This run uses the ASAP7 PDK with modified .lib files. The gates' delay, capacitance and power values were changed, so the results differ from those of the original ASAP7. The other PDK files (.lef, .gds, wire RC) are unchanged.

===== src/rtl/mesh_switch_alloc.sv =====
// Switch allocator for the mesh router: per-output round-robin arbitration,
// wormhole locking for multi-flit packets and credit-based downstream flow control.
module mesh_switch_alloc #(
  parameter int N_PORTS = 5,
  parameter int CREDITS = 4,
  localparam int SEL_W = $clog2(N_PORTS),
  localparam int CNT_W = $clog2(CREDITS + 1)
) (
  input  logic                         clk,
  input  logic                         reset_n,
  input  logic [N_PORTS-1:0]           i_req_val,
  input  logic [N_PORTS*N_PORTS-1:0]   i_output_req,
  input  logic [N_PORTS-1:0]           i_tail,
  input  logic [N_PORTS-1:0]           i_credit,
  output logic [N_PORTS-1:0]           o_grant,
  output logic [N_PORTS*SEL_W-1:0]     o_sel,
  output logic [N_PORTS-1:0]           o_val,
  output logic                         o_credit_err
);

  logic [N_PORTS-1:0]                  lock_vld;
  logic [N_PORTS-1:0][SEL_W-1:0]       lock_src;
  logic [N_PORTS-1:0][SEL_W-1:0]       rr_ptr;
  logic [N_PORTS-1:0][CNT_W-1:0]       credit;
  logic                                err;

  logic [N_PORTS-1:0][N_PORTS-1:0]     req;
  logic [N_PORTS-1:0]                  win;
  logic [N_PORTS-1:0][SEL_W-1:0]       win_src;
  logic [N_PORTS-1:0][SEL_W-1:0]       sel;
  logic [N_PORTS-1:0]                  grant;

  // req is output-major: req[j][i] = input i wants output j
  always_comb begin
    req = '0;
    for (int i = 0; i < N_PORTS; i++) begin
      for (int j = 0; j < N_PORTS; j++) begin
        req[j][i] = i_req_val[i] & i_output_req[i*N_PORTS + j];
      end
    end
  end

  always_comb begin
    int idx;
    idx     = 0;
    win     = '0;
    win_src = '0;
    sel     = '0;
    grant   = '0;
    for (int j = 0; j < N_PORTS; j++) begin
      if (lock_vld[j]) sel[j] = lock_src[j];
      if (credit[j] != '0) begin
        if (lock_vld[j]) begin
          if (req[j][lock_src[j]]) begin
            win[j]     = 1'b1;
            win_src[j] = lock_src[j];
          end
        end else begin
          // scan farthest-first so the candidate nearest rr_ptr is written last
          for (int k = N_PORTS - 1; k >= 0; k--) begin
            idx = int'(rr_ptr[j]) + k;
            if (idx >= N_PORTS) idx = idx - N_PORTS;
            if (req[j][idx]) begin
              win[j]     = 1'b1;
              win_src[j] = SEL_W'(idx);
            end
          end
        end
      end
      if (win[j]) begin
        sel[j]             = win_src[j];
        grant[win_src[j]]  = 1'b1;
      end
    end
  end

  assign o_grant      = reset_n ? grant : '0;
  assign o_val        = reset_n ? win   : '0;
  assign o_sel        = reset_n ? sel   : '0;
  assign o_credit_err = err;

  always_ff @(posedge clk or negedge reset_n) begin
    if (!reset_n) begin
      lock_vld <= '0;
      lock_src <= '0;
      rr_ptr   <= '0;
      credit   <= {N_PORTS{CNT_W'(CREDITS)}};
      err      <= 1'b0;
    end else begin
      for (int j = 0; j < N_PORTS; j++) begin
        if (win[j]) begin
          lock_vld[j] <= ~i_tail[win_src[j]];
          if (!i_tail[win_src[j]]) lock_src[j] <= win_src[j];
          // pointer only advances on packet heads
          if (!lock_vld[j]) begin
            rr_ptr[j] <= (win_src[j] == SEL_W'(N_PORTS - 1)) ? '0 : win_src[j] + 1'b1;
          end
        end
        if (win[j] && !i_credit[j]) begin
          credit[j] <= credit[j] - 1'b1;
        end else if (!win[j] && i_credit[j]) begin
          if (credit[j] == CNT_W'(CREDITS)) err <= 1'b1;
          else credit[j] <= credit[j] + 1'b1;
        end
      end
    end
  end

endmodule


===== config.mk =====
export PLATFORM = asap7
export DESIGN_NAME = mesh_switch_alloc
export DESIGN_NICKNAME = d
export VERILOG_FILES = /design/src/rtl/mesh_switch_alloc.sv
export SDC_FILE = /design/constraint.sdc
export NUM_CORES = 1
export LEC_CHECK = 0
export ABC_AREA = 1
export BUFFER_PORTS_ARGS = -buffer_cell BUFx2_ASAP7_75t_R
export CAP_MARGIN = 10
export CORE_ASPECT_RATIO = 2
export CORE_MARGIN = 1.5
export CORE_UTILIZATION = 36
export CORNER = TC
export CTS_CLUSTER_SIZE = 16
export DETAILED_ROUTE_END_ITERATION = 8
export GPL_TIMING_DRIVEN = 0
export PLACE_DENSITY_LB_ADDON = 0.1
export SETUP_SLACK_MARGIN = 20.0
export SYNTH_ARGS = -nofsm -noshare
export SYNTH_HDL_FRONTEND = slang
export SYNTH_SLANG_ARGS = --single-unit
export TC_NLDM_LIB_FILES = /design/modified/asap7sc7p5t_AO_RVT_TT_nldm_211120.lib /design/modified/asap7sc7p5t_INVBUF_RVT_TT_nldm_220122.lib /design/modified/asap7sc7p5t_OA_RVT_TT_nldm_211120.lib /design/modified/asap7sc7p5t_SIMPLE_RVT_TT_nldm_211120.lib /design/modified/asap7sc7p5t_SEQ_RVT_TT_nldm_220123.lib

===== constraint.sdc =====
# times in ps, capacitances in fF
create_clock -name clk -period 460 [get_ports clk]
set_clock_uncertainty 10 [all_clocks]
set_input_delay 46 -clock clk [delete_from_list [all_inputs] [get_ports clk]]
set_output_delay 46 -clock clk [all_outputs]
set_load 1 [all_outputs]

===== asap7_excerpts/config.mk =====
# From asap7/config.mk (excerpt)
# The design's config.mk overrides what is set with ?=.
export DONT_USE_CELLS          = *x1p*_ASAP7* *xp*_ASAP7*
export DONT_USE_CELLS          += SDF* ICG*
export MIN_ROUTING_LAYER       ?= M2
export MIN_CLK_ROUTING_LAYER   ?= M4
export MAX_ROUTING_LAYER       ?= M7

===== asap7_excerpts/tech.lef =====
# From asap7/lef/asap7_tech_1x_201209.lef (excerpt)
LAYER M1
  TYPE ROUTING ;
  DIRECTION VERTICAL ;
  PITCH 0.036 ;
  WIDTH 0.018 ;
END M1
LAYER M2
  TYPE ROUTING ;
  DIRECTION HORIZONTAL ;
  WIDTH 0.018 ;
  PITCH 0.045 0.036 ;
END M2
LAYER M3
  TYPE ROUTING ;
  DIRECTION VERTICAL ;
  PITCH 0.036 ;
  WIDTH 0.018 ;
END M3
LAYER M4
  TYPE ROUTING ;
  DIRECTION HORIZONTAL ;
  PITCH 0.048 ;
  WIDTH 0.024 ;
END M4
LAYER M5
  TYPE ROUTING ;
  DIRECTION VERTICAL ;
  PITCH 0.048 ;
  WIDTH 0.024 ;
END M5
LAYER M6
  TYPE ROUTING ;
  DIRECTION HORIZONTAL ;
  PITCH 0.064 ;
  WIDTH 0.032 ;
END M6
LAYER M7
  TYPE ROUTING ;
  DIRECTION VERTICAL ;
  PITCH 0.064 ;
  WIDTH 0.032 ;
  TYPE ROUTING ;
  DIRECTION VERTICAL ;
END M7
# From asap7/lef/asap7sc7p5t_28_R_1x_220121a.lef (excerpt)
SITE asap7sc7p5t
  CLASS CORE ;
  SIZE 0.054 BY 0.270 ;
END asap7sc7p5t

===== asap7_excerpts/setRC.tcl =====
# From asap7/setRC.tcl (excerpt)
# kohm/um and fF/um, for estimates until the routed wires are extracted.
set_layer_rc -layer M2 -resistance 4.62311E-02 -capacitance 1.84542E-01
set_layer_rc -layer M3 -resistance 3.63251E-02 -capacitance 1.53955E-01
set_layer_rc -layer M4 -resistance 2.03083E-02 -capacitance 1.89434E-01
set_layer_rc -layer M5 -resistance 1.93005E-02 -capacitance 1.71593E-01
set_layer_rc -layer M6 -resistance 1.18619E-02 -capacitance 1.76146E-01
set_layer_rc -layer M7 -resistance 1.25311E-02 -capacitance 1.47030E-01
set_wire_rc -signal -resistance 3.23151E-02 -capacitance 1.73323E-01
set_wire_rc -clock -resistance 5.13971E-02 -capacitance 1.44549E-01

===== asap7_excerpts/modified/cells.lib =====
/* Modified .lib (not the original ASAP7 values) */
/* Excerpt of the modified library that the flow read. Cells: for some kinds of gate, the type with
   the most instances after synthesis of the first run. Some cells of the worst setup path after
   layout of the first run are included. Some of that path's arcs have their delay table, with only
   the index points near the path's slews and loads. Of an arc's conditions, only those that set its
   delay on the path are kept. Further tables are examples, with their first few index points only.
   Units and nominal conditions, the same in each file, are given once. Other cells, attributes and
   tables are omitted. */
/* /design/modified/asap7sc7p5t_AO_RVT_TT_nldm_211120.lib (modified) */
library (asap7sc7p5t_AO_RVT_TT_nldm_211120) {
  delay_model : table_lookup;
  capacitive_load_unit (1,ff);
  leakage_power_unit : "1pW";
  time_unit : "1ps";
  voltage_unit : "1V";
  nom_voltage : 0.7;
  lu_table_template (delay_template_7x7_x1) {
    variable_1 : input_net_transition;
    variable_2 : total_output_net_capacitance;
  }
  cell (AO21x1_ASAP7_75t_R) {
    area : 0.08748;
    leakage_power () {
      value : 92.2131;
    }
    pin (Y) {
      direction : output;
      function : "(A1 * A2) + (B)";
      max_capacitance : 46.08;
    }
    pin (A1) {
      direction : input;
      capacitance : 0.66723;
    }
    pin (A2) {
      direction : input;
      capacitance : 0.684024;
    }
    pin (B) {
      direction : input;
      capacitance : 0.684884;
    }
  }
  cell (AOI21x1_ASAP7_75t_R) {
    area : 0.11664;
    pin (Y) {
      direction : output;
      function : "(!A1 * !B) + (!A2 * !B)";
      max_capacitance : 23.04;
      timing () {
        related_pin : "A2";
        timing_sense : negative_unate;
        timing_type : combinational;
        cell_fall (delay_template_7x7_x1) {
          index_1 ("5, 10, 20");
          index_2 ("2.88, 5.76");
          values ( \
            "13.6274, 21.5938", \
            "14.8282, 22.7961", \
            "17.1698, 25.1622" \
          );
        }
      }
    }
    pin (A1) {
      direction : input;
      capacitance : 1.33502;
    }
    pin (A2) {
      direction : input;
      capacitance : 1.15595;
    }
    pin (B) {
      direction : input;
      capacitance : 1.36124;
    }
  }
}
/* /design/modified/asap7sc7p5t_INVBUF_RVT_TT_nldm_220122.lib (modified) */
library (asap7sc7p5t_INVBUF_RVT_TT_nldm_211120) {
  lu_table_template (delay_template_7x7_x1) {
    variable_1 : input_net_transition;
    variable_2 : total_output_net_capacitance;
  }
  cell (BUFx2_ASAP7_75t_R) {
    area : 0.0729;
    leakage_power () {
      value : 62.756;
    }
    pin (Y) {
      direction : output;
      function : "A";
      max_capacitance : 92.16;
    }
    pin (A) {
      direction : input;
      capacitance : 0.528936;
    }
  }
  cell (BUFx6f_ASAP7_75t_R) {
    area : 0.1458;
    pin (Y) {
      direction : output;
      function : "A";
      max_capacitance : 184.32;
      timing () {
        related_pin : "A";
        timing_sense : positive_unate;
        timing_type : combinational;
        cell_fall (delay_template_7x7_x1) {
          index_1 ("10, 20, 40");
          index_2 ("5.76, 11.52");
          values ( \
            "17.5439, 20.8592", \
            "20.6614, 23.9771", \
            "26.05, 29.4809" \
          );
        }
      }
    }
    pin (A) {
      direction : input;
      capacitance : 1.19084;
    }
  }
  cell (INVx1_ASAP7_75t_R) {
    area : 0.04374;
    leakage_power () {
      value : 42.4618;
    }
    pin (Y) {
      direction : output;
      function : "!A";
      max_capacitance : 46.08;
      timing () {
        related_pin : "A";
        timing_sense : negative_unate;
        timing_type : combinational;
        cell_rise (delay_template_7x7_x1) {
          index_1 ("5, 10, 20");
          index_2 ("0.72, 1.44, 2.88");
          values ( \
            "8.28858, 11.8095, 18.6906", \
            "10.4392, 13.9391, 20.7755", \
            "13.9118, 18.3223, 25.3975" \
          );
        }
      }
    }
    pin (A) {
      direction : input;
      capacitance : 0.619928;
    }
  }
}
/* /design/modified/asap7sc7p5t_OA_RVT_TT_nldm_211120.lib (modified) */
library (asap7sc7p5t_OA_RVT_TT_nldm_211120) {
  lu_table_template (delay_template_7x7_x1) {
    variable_1 : input_net_transition;
    variable_2 : total_output_net_capacitance;
  }
  cell (OA21x2_ASAP7_75t_R) {
    area : 0.10206;
    leakage_power () {
      value : 92.4674;
    }
    pin (Y) {
      direction : output;
      function : "(A1 * B) + (A2 * B)";
      max_capacitance : 92.16;
    }
    pin (A1) {
      direction : input;
      capacitance : 0.715542;
    }
    pin (A2) {
      direction : input;
      capacitance : 0.754509;
    }
    pin (B) {
      direction : input;
      capacitance : 0.738724;
    }
  }
  cell (OAI21x1_ASAP7_75t_R) {
    area : 0.11664;
    pin (Y) {
      direction : output;
      function : "(!A1 * !A2) + (!B)";
      max_capacitance : 46.08;
      timing () {
        related_pin : "A2";
        timing_sense : negative_unate;
        timing_type : combinational;
        cell_fall (delay_template_7x7_x1) {
          index_1 ("10, 20");
          index_2 ("0.72, 1.44, 2.88");
          values ( \
            "10.6144, 13.0592, 17.8746", \
            "12.8982, 15.6578, 20.7088" \
          );
        }
      }
    }
    pin (A1) {
      direction : input;
      capacitance : 1.435;
    }
    pin (A2) {
      direction : input;
      capacitance : 1.22872;
    }
    pin (B) {
      direction : input;
      capacitance : 1.61339;
    }
  }
}
/* /design/modified/asap7sc7p5t_SIMPLE_RVT_TT_nldm_211120.lib (modified) */
library (asap7sc7p5t_SIMPLE_RVT_TT_nldm_211120) {
  lu_table_template (delay_template_7x7_x1) {
    variable_1 : input_net_transition;
    variable_2 : total_output_net_capacitance;
  }
  power_lut_template (power_template_7x7_x1) {
    variable_1 : input_transition_time;
    variable_2 : total_output_net_capacitance;
  }
  cell (AND2x2_ASAP7_75t_R) {
    area : 0.08748;
    leakage_power () {
      value : 95.863;
    }
    pin (Y) {
      direction : output;
      function : "(A * B)";
      max_capacitance : 92.16;
      timing () {
        related_pin : "A";
        timing_sense : positive_unate;
        timing_type : combinational;
        cell_rise (delay_template_7x7_x1) {
          index_1 ("5, 10, 20");
          index_2 ("1.44, 2.88");
          values ( \
            "23.5459, 27.8878", \
            "25.0136, 29.3424", \
            "27.811, 32.1323" \
          );
        }
      }
    }
    pin (A) {
      direction : input;
      capacitance : 0.526825;
    }
    pin (B) {
      direction : input;
      capacitance : 0.573691;
    }
  }
  cell (NAND2x1_ASAP7_75t_R) {
    area : 0.08748;
    leakage_power () {
      value : 45.6178;
    }
    pin (Y) {
      direction : output;
      function : "(!A) + (!B)";
      max_capacitance : 46.08;
      internal_power () {
        related_pin : "B";
        rise_power (power_template_7x7_x1) {
          index_1 ("5, 10");
          index_2 ("0.72, 1.44");
          values ( \
            "0.118276, 0.122981", \
            "0.113623, 0.117309" \
          );
        }
      }
    }
    pin (A) {
      direction : input;
      capacitance : 1.00008;
    }
    pin (B) {
      direction : input;
      capacitance : 1.00023;
    }
  }
  cell (NAND2x2_ASAP7_75t_R) {
    area : 0.1458;
    pin (Y) {
      direction : output;
      function : "(!A) + (!B)";
      max_capacitance : 92.16;
      timing () {
        related_pin : "B";
        timing_sense : negative_unate;
        timing_type : combinational;
        cell_rise (delay_template_7x7_x1) {
          index_1 ("10, 20, 40");
          index_2 ("1.44, 2.88");
          values ( \
            "7.2065, 9.34199", \
            "9.41556, 11.8435", \
            "12.5897, 15.8525" \
          );
        }
      }
    }
    pin (A) {
      direction : input;
      capacitance : 1.94127;
    }
    pin (B) {
      direction : input;
      capacitance : 2.05992;
    }
  }
  cell (NOR2x1_ASAP7_75t_R) {
    area : 0.08748;
    leakage_power () {
      value : 45.9552;
    }
    pin (Y) {
      direction : output;
      function : "(!A * !B)";
      max_capacitance : 46.08;
      internal_power () {
        related_pin : "B";
        rise_power (power_template_7x7_x1) {
          index_1 ("5, 10, 20");
          index_2 ("0.72, 1.44");
          values ( \
            "0.171061, 0.174413", \
            "0.165637, 0.170796", \
            "0.161914, 0.164662" \
          );
        }
      }
    }
    pin (A) {
      direction : input;
      capacitance : 0.971319;
    }
    pin (B) {
      direction : input;
      capacitance : 0.986665;
    }
  }
  cell (NOR2x2_ASAP7_75t_R) {
    area : 0.1458;
    pin (Y) {
      direction : output;
      function : "(!A * !B)";
      max_capacitance : 92.16;
      timing () {
        related_pin : "B";
        timing_sense : negative_unate;
        timing_type : combinational;
        cell_fall (delay_template_7x7_x1) {
          index_1 ("10, 20");
          index_2 ("2.88, 5.76");
          values ( \
            "11.397, 16.1704", \
            "14.6461, 19.6163" \
          );
        }
      }
    }
    pin (A) {
      direction : input;
      capacitance : 1.87287;
    }
    pin (B) {
      direction : input;
      capacitance : 1.98931;
    }
  }
  cell (OR3x1_ASAP7_75t_R) {
    area : 0.08748;
    leakage_power () {
      value : 83.9685;
    }
    pin (Y) {
      direction : output;
      function : "(A) + (B) + (C)";
      max_capacitance : 46.08;
      timing () {
        related_pin : "A";
        timing_sense : positive_unate;
        timing_type : combinational;
        cell_rise (delay_template_7x7_x1) {
          index_1 ("5, 10, 20");
          index_2 ("0.72, 1.44, 2.88");
          values ( \
            "14.5021, 17.8378, 24.177", \
            "16.3286, 19.658, 26.0072", \
            "19.4624, 22.7999, 29.156" \
          );
        }
      }
    }
    pin (A) {
      direction : input;
      capacitance : 0.727556;
    }
    pin (B) {
      direction : input;
      capacitance : 0.680266;
    }
    pin (C) {
      direction : input;
      capacitance : 0.680618;
    }
  }
  cell (TIEHIx1_ASAP7_75t_R) {
    area : 0.04374;
    leakage_power () {
      value : 0.806686;
    }
    pin (H) {
      direction : output;
      function : "1";
    }
  }
  cell (XOR2x2_ASAP7_75t_R) {
    area : 0.16038;
    leakage_power () {
      value : 134.005;
    }
    pin (Y) {
      direction : output;
      function : "(A * !B) + (!A * B)";
      max_capacitance : 92.16;
      timing () {
        related_pin : "B";
        timing_sense : negative_unate;
        timing_type : combinational;
        when : "A";
        cell_rise (delay_template_7x7_x1) {
          index_1 ("10, 20");
          index_2 ("2.88, 5.76, 11.52, 23.04");
          values ( \
            "35.4009, 41.4365, 52.4923, 73.8739", \
            "38.6224, 44.676, 55.7089, 77.1003" \
          );
        }
      }
    }
    pin (A) {
      direction : input;
      capacitance : 1.05896;
    }
    pin (B) {
      direction : input;
      capacitance : 1.11784;
    }
  }
}
/* /design/modified/asap7sc7p5t_SEQ_RVT_TT_nldm_220123.lib (modified) */
library (asap7sc7p5t_SEQ_RVT_TT_nldm_220123) {
  lu_table_template (delay_template_7x7) {
    variable_1 : input_net_transition;
    variable_2 : total_output_net_capacitance;
  }
  power_lut_template (passive_power_template_7x1) {
    variable_1 : input_transition_time;
  }
  cell (DFFASRHQNx1_ASAP7_75t_R) {
    area : 0.37908;
    leakage_power () {
      value : 236.615;
    }
    pin (QN) {
      direction : output;
      function : "IQN";
      max_capacitance : 46.08;
      timing () {
        related_pin : "CLK";
        timing_sense : non_unate;
        timing_type : rising_edge;
        cell_fall (delay_template_7x7) {
          index_1 ("10, 20");
          index_2 ("0.72, 1.44");
          values ( \
            "38.9, 43.0977", \
            "41.3173, 45.5162" \
          );
        }
      }
    }
    pin (CLK) {
      direction : input;
      capacitance : 0.523076;
      internal_power () {
        when : "(!D * !RESETN * !SETN * !QN)";
        rise_power (passive_power_template_7x1) {
          index_1 ("5, 10, 20");
          values ( \
            "0.165549, 0.163747, 0.160721" \
          );
        }
      }
    }
    pin (D) {
      direction : input;
      capacitance : 0.634697;
    }
    pin (RESETN) {
      direction : input;
      capacitance : 0.835963;
    }
    pin (SETN) {
      direction : input;
      capacitance : 1.21978;
    }
    ff (IQN,IQNN) {
      clear : "!SETN";
      clocked_on : "CLK";
      next_state : "!D";
      preset : "!RESETN";
    }
  }
}

# results with the modified .lib
### Cells and area after synthesis of the first run, for the excerpt's cell types

Instances and area
* NAND2x1: count 458, area 40.066 um2
* INVx1: count 134, area 5.861 um2
* NOR2x1: count 92, area 8.048 um2
* AO21x1: count 73, area 6.386 um2
* AOI21x1: count 63, area 7.348 um2
* DFFASRHQNx1: count 51, area 19.333 um2
* NAND2x2: count 50, area 7.290 um2
* OR3x1: count 37, area 3.237 um2
* OA21x2: count 20, area 2.041 um2
* OAI21x1: count 14, area 1.633 um2
* BUFx2: count 14, area 1.021 um2
* XOR2x2: count 12, area 1.925 um2
* BUFx6f: count 9, area 1.312 um2
* AND2x2: count 8, area 0.700 um2
* NOR2x2: count 5, area 0.729 um2
* TIEHIx1: count 1, area 0.044 um2
* other types (22): count 197, area 25.675 um2
* all cells: count 1238, area 132.649 um2

### Slew, load and delay along the final worst setup path of the first run

With extracted wires. A load is pins plus wire; the timer also models wire resistance, so a delay can differ from the table's value at that load.

* kind: register to output
* clock arrival at the launching flip-flop: 45.7 ps

Arcs
* DFFASRHQNx1: arc CLK to QN, edges rise to fall, input wire delay 0.0 ps, input transition 18.9 ps, load capacitance 1.37 fF, arc delay 44.8 ps
* BUFx6f: arc A to Y, edges fall to fall, input wire delay 0.1 ps, input transition 19.5 ps, load capacitance 8.78 fF, arc delay 21.3 ps
* XOR2x2: arc B to Y, edges fall to rise, input wire delay 2.1 ps, input transition 15.7 ps, load capacitance 9.22 fF, arc delay 49.2 ps
* INVx5: arc A to Y, edges rise to fall, input wire delay 1.3 ps, input transition 45.0 ps, load capacitance 3.17 fF, arc delay 15.0 ps
* NAND2x2: arc B to Y, edges fall to rise, input wire delay 0.4 ps, input transition 17.0 ps, load capacitance 2.87 fF, arc delay 11.0 ps
* NOR2x2: arc B to Y, edges rise to fall, input wire delay 0.2 ps, input transition 13.5 ps, load capacitance 3.21 fF, arc delay 13.0 ps
* INVx4: arc A to Y, edges fall to rise, input wire delay 0.2 ps, input transition 23.1 ps, load capacitance 2.73 fF, arc delay 13.8 ps
* NAND2x1: arc B to Y, edges rise to fall, input wire delay 0.2 ps, input transition 15.0 ps, load capacitance 0.80 fF, arc delay 6.6 ps
* INVx1: arc A to Y, edges fall to rise, input wire delay 0.1 ps, input transition 7.6 ps, load capacitance 0.85 fF, arc delay 10.0 ps
* OA21x2: arc B to Y, edges rise to rise, input wire delay 0.1 ps, input transition 12.3 ps, load capacitance 2.13 fF, arc delay 29.1 ps
* OAI21x1: arc A2 to Y, edges rise to fall, input wire delay 0.4 ps, input transition 18.4 ps, load capacitance 1.05 fF, arc delay 13.8 ps
* NAND2x1: arc B to Y, edges fall to rise, input wire delay 0.1 ps, input transition 17.5 ps, load capacitance 1.40 fF, arc delay 10.9 ps
* AOI21x1: arc A2 to Y, edges rise to fall, input wire delay 0.1 ps, input transition 13.2 ps, load capacitance 3.80 fF, arc delay 17.8 ps
* INVx4: arc A to Y, edges fall to rise, input wire delay 0.7 ps, input transition 31.9 ps, load capacitance 3.26 fF, arc delay 16.7 ps
* NAND3x1: arc B to Y, edges rise to fall, input wire delay 0.3 ps, input transition 19.0 ps, load capacitance 1.04 fF, arc delay 8.8 ps
* NAND2x1: arc B to Y, edges fall to rise, input wire delay 0.1 ps, input transition 9.9 ps, load capacitance 1.05 fF, arc delay 8.0 ps
* NOR2x1: arc B to Y, edges rise to fall, input wire delay 0.1 ps, input transition 11.4 ps, load capacitance 2.24 fF, arc delay 14.3 ps
* NAND3x1: arc A to Y, edges fall to rise, input wire delay 0.4 ps, input transition 21.3 ps, load capacitance 1.16 fF, arc delay 11.9 ps
* NAND2x1: arc B to Y, edges rise to fall, input wire delay 0.1 ps, input transition 15.8 ps, load capacitance 1.97 fF, arc delay 9.4 ps
* INVx2: arc A to Y, edges fall to rise, input wire delay 0.3 ps, input transition 33.4 ps, load capacitance 0.67 fF, arc delay 13.3 ps
* BUFx3: arc A to Y, edges rise to rise, input wire delay 0.1 ps, input transition 14.0 ps, load capacitance 1.13 fF, arc delay 15.7 ps

* arrival time: 407.6 ps
* data required time: 404.0 ps
* setup slack: -3.6 ps

# results with the modified .lib
==> metrics.csv, run 1 <==
metric;value;unit
status;finished with violations;
violated checks;setup timing;
global-route wire length before repair;5.24;mm
share of cells above drive strength 1;31.8;%
setup_tns;-6.32;ps
Synth cell types;38;
commonest non-fill, non-tap cell in the layout;NAND2x1;
Worst-Margin Slew;283;ps
Hold Crit Class;in -> reg;
gr usage total;8.24;%
routing usage on M4;1.09;%
area post-placement;145;µm²
Die X;16.6;µm
sequential share of the synthesized area;14.6;%
slowest stage cell, crit path;XOR2x2;
layout overhead on the synthesized area;25.0;%
f_max;2160;MHz
largest net degree at the start of global routing;56;
vias in the first global route;10100;
Final setup viols;4;
#FFs+latches synth;51;
H-tree levels;2;
Req. time, crit path;404;ps
RSZ-0062 raised after global routing;yes;
diode count;0;
Vias per Instance;6.06;
Async SR Flop Fraction;100;%
max cap viols;0;
CP Cell Sequence;BUFx6f, XOR2x2, INVx5, NAND2x2, NOR2x2, INVx4, NAND2x1, INVx1, OA21x2, OAI21x1, NAND2x1, AOI21x1, INVx4, NAND3x1, NAND2x1, NOR2x1, NAND3x1, NAND2x1, INVx2, BUFx3;
CTS root buf;BUFx8;
relative slew slack;11.4;%
kind of critical path;reg -> out;
most used routing layer;M3;
CTS tree;done;
Data arrival, critical path;408;ps
Tmin final;464;ps
Crit. End Element;output port;
gr ovfl total;0;
Worst Setup Start Kind;flip-flop;
# hold bufs at CTS;0;
Post-Syn Area per Cell;0.107;µm²
M3 usage;21.6;%
worst setup margin;-3.62;ps
port buffer count;59;
Core Area;366;µm²
Final Instance Area;166;µm²
Buffers & Inverters on Critical Path;7;
fin util;45.3;%
post-synthesis cell area;133;µm²
Gate Count Post-Synth;1238;
Routed WL per cell;2.00;µm
Worst Path Max Fanout;7;
Final Max Tran Viols;0;
critical path's top delay family;buffers and inverters;
M2 Use GR;14.6;%
# rows;100;
total routed wirelength;3.43;mm
worst slack, placed;-16.2;ps
Warnings, synthesis;1;
worst skew pair latency;46;ps
most frequent cells in the layout;414 x NAND2x1, 157 x BUFx3, 120 x INVx1, 103 x NAND3x1, 94 x NAND2x2;
Die Area;500;µm²
chip height;30.1;µm
detailed-placement wirelength estimate;2.82;mm
vias;10400;
clock slew at reported path FFs;19;ps
Residual DRC;0;
final hold violations;0;
first-pass iteration count of the detailed router;3;
DR iter-0 viols;93;
Synth Flop Type;DFFASRHQNx1;
final weighted congestion in routability-driven placement;0.584;
final period utilization;101;%
slowest stage delay, CP;49;ps
most frequent CP cell;NAND2x1;
Inserted Clock Buffers;5;
clk sink count;51;
fillcell total;2164;
Max clock buf depth;2;
# nets final;1552;
initial core utilization;36.2;%
antenna viol nets, final;0;
IO Pins;68;
## cell type report
class | instances | area, µm² | area share, %
flip-flops and latches | 51 | 19.3 | 11.7
clock buffers | 7 | 1.02 | 0.616
plain buffers | 28 | 3.03 | 1.83
repair buffers | 214 | 19.4 | 11.7
inverters | 181 | 9.78 | 5.90
clock inverters | 1 | 0.0729 | 0.0440
multi-input cells | 978 | 105 | 63.4
tie cells | 51 | 2.23 | 1.35
well taps | 200 | 5.83 | 3.52
## synthesized netlist by cell type, types with 8 or more instances
| master | number | share of area (%) |
|---|---|---|
| INVx2 | 32 | 1.4 |
| NAND2x2 | 50 | 5.5 |
| OAI21x1 | 14 | 1.2 |
| AOI21x1 | 63 | 5.5 |
| BUFx2 | 14 | 0.77 |
| NAND3x1 | 104 | 13 |
| NOR2x1 | 92 | 6.1 |
| XOR2x2 | 12 | 1.5 |
| NAND2x1 | 458 | 30 |
| OR3x1 | 37 | 2.4 |
| OA21x2 | 20 | 1.5 |
| INVx1 | 134 | 4.4 |
| INVx3 | 9 | 0.49 |
| AO21x1 | 73 | 4.8 |
| AND2x2 | 8 | 0.53 |
| BUFx6f | 9 | 0.99 |
| DFFASRHQNx1 | 51 | 15 |
## timing repair
action | in CTS | in global routing
pin swaps | 78 | 46
cloned | 1 | 0
hold endpoints to repair | 0 | 0
endpoints found under the setup margin | 21 | 21
gates resized for setup | 126 | 29
setup buffers | 126 | 29
## worst register-to-register path: cells and delay by family, from the launching register on
kind                   cells  stage delay (ps)
flip-flops                 1               55
AND/OR/NAND/NOR           17              191
AO/OA/AOI/OAI              1               30
buffers and inverters      6              109
## per-stage QoR
step / std cells / hold WS (ps)
2_1_floorplan: 1288 / 16.8
3_3_place_gp: 1547 / 36.9
3_5_place_dp: 1547 / 37.1
4_1_cts: 1682 / 20.5
5_1_grt: 1711 / 21.5
6_report: 1711 / 21.7
## cell families (layout without fill, tap and decap cells)
kind of cell | Yosys count | count (layout) | share of synthesized area, %
xor+xnor | 21 | 22 | 2.56
other cells | 1 | 51 | 0.0330
flops | 51 | 51 | 14.6
buf+inv | 209 | 431 | 9.00
compound gates | 176 | 176 | 13.8
simple gates | 780 | 780 | 60.1
## path summary, 6_finish.rpt
path                             startpoint           to  slack [ps]  cells after the start
worst max-delay path              rr_ptr[8]   o_grant[0]          -4                     20
worst min-delay path            i_credit[4]   credit[13]          22                      3
worst max register to register    rr_ptr[3]  lock_src[4]          53                     24
worst min register to register    credit[2]    credit[2]          37                      1
max in group asynchronous           reset_n   credit[14]         292                      1
min in group asynchronous           reset_n    rr_ptr[8]          42                      1
## flip-flops by register name (all words and copies together), names as in the netlist
signal and cells:
lock_src 15, o_credit_err 1, rr_ptr 15, credit 15, lock_vld 5
## routing by layer
| layer | routed length (µm) | up-vias |
|---|---|---|
| M2 | 1140 | 5713 |
| M5 | 71 | 0 |
| M1 | - | 4338 |
| M3 | 2090 | 277 |
| M6 | 0 | 0 |
| M7 | 0 | - |
| M4 | 125 | 45 |
Power of run 1 is not shown: default switching activity piles up to over one toggle a cycle in this logic, so the estimate is an artifact.
==> run 2, diff against run 1 <==
--- a/config.mk
+++ b/config.mk
@@ -16,7 +16,7 @@
 export DETAILED_ROUTE_END_ITERATION = 8
 export GPL_TIMING_DRIVEN = 0
 export PLACE_DENSITY_LB_ADDON = 0.1
-export SETUP_SLACK_MARGIN = 20.0
+export SETUP_SLACK_MARGIN = 2.0
 export SYNTH_ARGS = -nofsm -noshare
 export SYNTH_HDL_FRONTEND = slang
 export SYNTH_SLANG_ARGS = --single-unit
# results with the modified .lib
==> metrics.csv, run 2 (synthesis gave the netlist of run 1 again) <==
metric;value;unit;change
placed cell count;1547;;unchanged
violated checks;setup timing;;
gr usage total;8.11;%;-0.13 points
final period utilization;101;%;+0.28 points
status;finished with violations;;
total routed wirelength;3.41;mm;-0.64%
RSZ-0062 raised after global routing;yes;;
Tmin final;465;ps;+1.30 ps
Layout Cells excl Fill;1708;;-0.18%
Worst Setup Start Kind;flip-flop;;
Hold Crit Class;in -> reg;;
Max clock buf depth;2;;unchanged
share of cells above drive strength 1;31.6;%;-0.27 points
Data arrival, critical path;409;ps;about the same
worst setup margin;-4.92;ps;-1.30 ps
DR iter-0 viols;95;;+2.2%
antenna viol nets, final;0;;unchanged
gr ovfl total;0;;unchanged
port buffer count;59;;unchanged
IO Pins;68;;unchanged
first-pass iteration count of the detailed router;3;;unchanged
Vias per Instance;6.05;;-0.26%
Die Area;500;µm²;unchanged
initial core utilization;36.2;%;unchanged
area post-placement;145;µm²;unchanged
worst skew pair latency;45;ps;about the same
kind of critical path;reg -> out;;
worst slack, placed;-16.2;ps;unchanged
vias in the first global route;9889;;-2.1%
global-route wire length before repair;5.15;mm;-1.8%
Worst Path Max Fanout;7;;unchanged
Worst-Margin Slew;294;ps;+10.8 ps
Final setup viols;3;;-1
final weighted congestion in routability-driven placement;0.584;;unchanged
CTS tree;done;;
commonest non-fill, non-tap cell in the layout;NAND2x1;;
# nets final;1549;;-0.19%
top flop regs;credit x15, lock_src x15, rr_ptr x15;;
H-tree levels;2;;unchanged
Final Instance Area;165;µm²;-0.40%
Crit. End Element;output port;;
vias;10300;;-0.43%
CTS root buf;BUFx8;;
detailed-placement wirelength estimate;2.82;mm;unchanged
Routed WL per cell;1.99;µm;-0.47%
Inserted Clock Buffers;5;;unchanged
fillcell total;2186;;+1.0%
Core Area;366;µm²;unchanged
max cap viols;0;;unchanged
clock slew at reported path FFs;19;ps;about the same
Residual DRC;0;;unchanged
relative slew slack;8.04;%;-3.4 points
fin util;45.1;%;-0.18 points
final hold violations;0;;unchanged
# hold bufs at CTS;0;;unchanged
Die X;16.6;µm;unchanged
chip height;30.1;µm;unchanged
most frequent cells in the layout;412 x NAND2x1, 148 x BUFx3, 122 x INVx1, 103 x NAND3x1, 96 x NAND2x2;;
layout overhead on the synthesized area;24.4;%;
Req. time, crit path;404;ps;about the same
clk sink count;51;;unchanged
# rows;100;;unchanged
Final Max Tran Viols;0;;unchanged
largest net degree at the start of global routing;56;;unchanged
f_max;2150;MHz;-0.28%
diode count;0;;unchanged
==> run 2: worst paths after layout <==
| path | start | endpoint | slack [ps] | cells past startpoint |
|---|---|---|---|---|
| min in group asynchronous | reset_n | credit[6] | 42 | 1 |
| min | i_credit[4] | credit[13] | 22 | 3 |
| max reg2reg | rr_ptr[3] | lock_src[4] | 54 | 24 |
| max | rr_ptr[10] | o_grant[0] | -5 | 22 |
| min reg2reg | credit[2] | credit[2] | 37 | 1 |
| max in group asynchronous | reset_n | credit[14] | 287 | 1 |
==> run 2: metrics by stage <==
| stage | hold slack [ps] | TNS, ps |
|---|---|---|
| floorplan | 16.8 | 0 |
| global placement | 36.9 | -26.0 |
| detailed placement | 37.1 | -31.0 |
| CTS | 20.5 | -26.7 |
| global route | 21.5 | -127 |
| finish | 22.0 | -8.34 |
==> run 2: timing repair <==
item / CTS / global route
setup endpoints to repair: 19 / 16
gates resized for setup: 81 / 58
gates cloned: 1 / 0
pin swaps: 39 / 63
setup buffers: 86 / 67
==> run 2: final cells by class <==
class                      count  area, µm²  area share, %
multi-input combinational    978        105           63.6
sequential                    51       19.3           11.7
timing repair buffer         211       18.8           11.4
inverter                     181       9.72           5.89
tap                          200       5.83           3.53
buffer                        28       3.03           1.84
tie                           51       2.23           1.35
clock buffer                   7       1.02          0.618
clock inverter                 1     0.0729         0.0442
==> run 2: metal layers <==
layer  wire [µm]  vias to the layer above  track usage, %
M7             0                        -               0
M4           119                       36            1.07
M2          1140                     5715            14.5
M5            63                        0            1.58
M6             0                        0               0
M1             -                     4333               -
M3          2080                      244            21.2
==> run 2: critical path: stages, from the launching register on <==
cell	delay, ps
DFFASRHQNx1	44
BUFx6f	23
NAND2x2	16
INVx1	14
NAND2x1	14
NAND2x1	14
AO21x1	25
NAND2x1	12
NAND2x1	10
OR2x2	26
NAND3x1	12
NAND2x1	10
NAND2x1	9
NAND2x1	9
NAND2x2	13
NAND2x2	13
NAND2x2	13
NOR2x1	14
NOR2x1	18
NAND3x1	9
NAND2x1	11
INVx2	13
BUFx3	17
Power of run 2 is left out for the same reason.
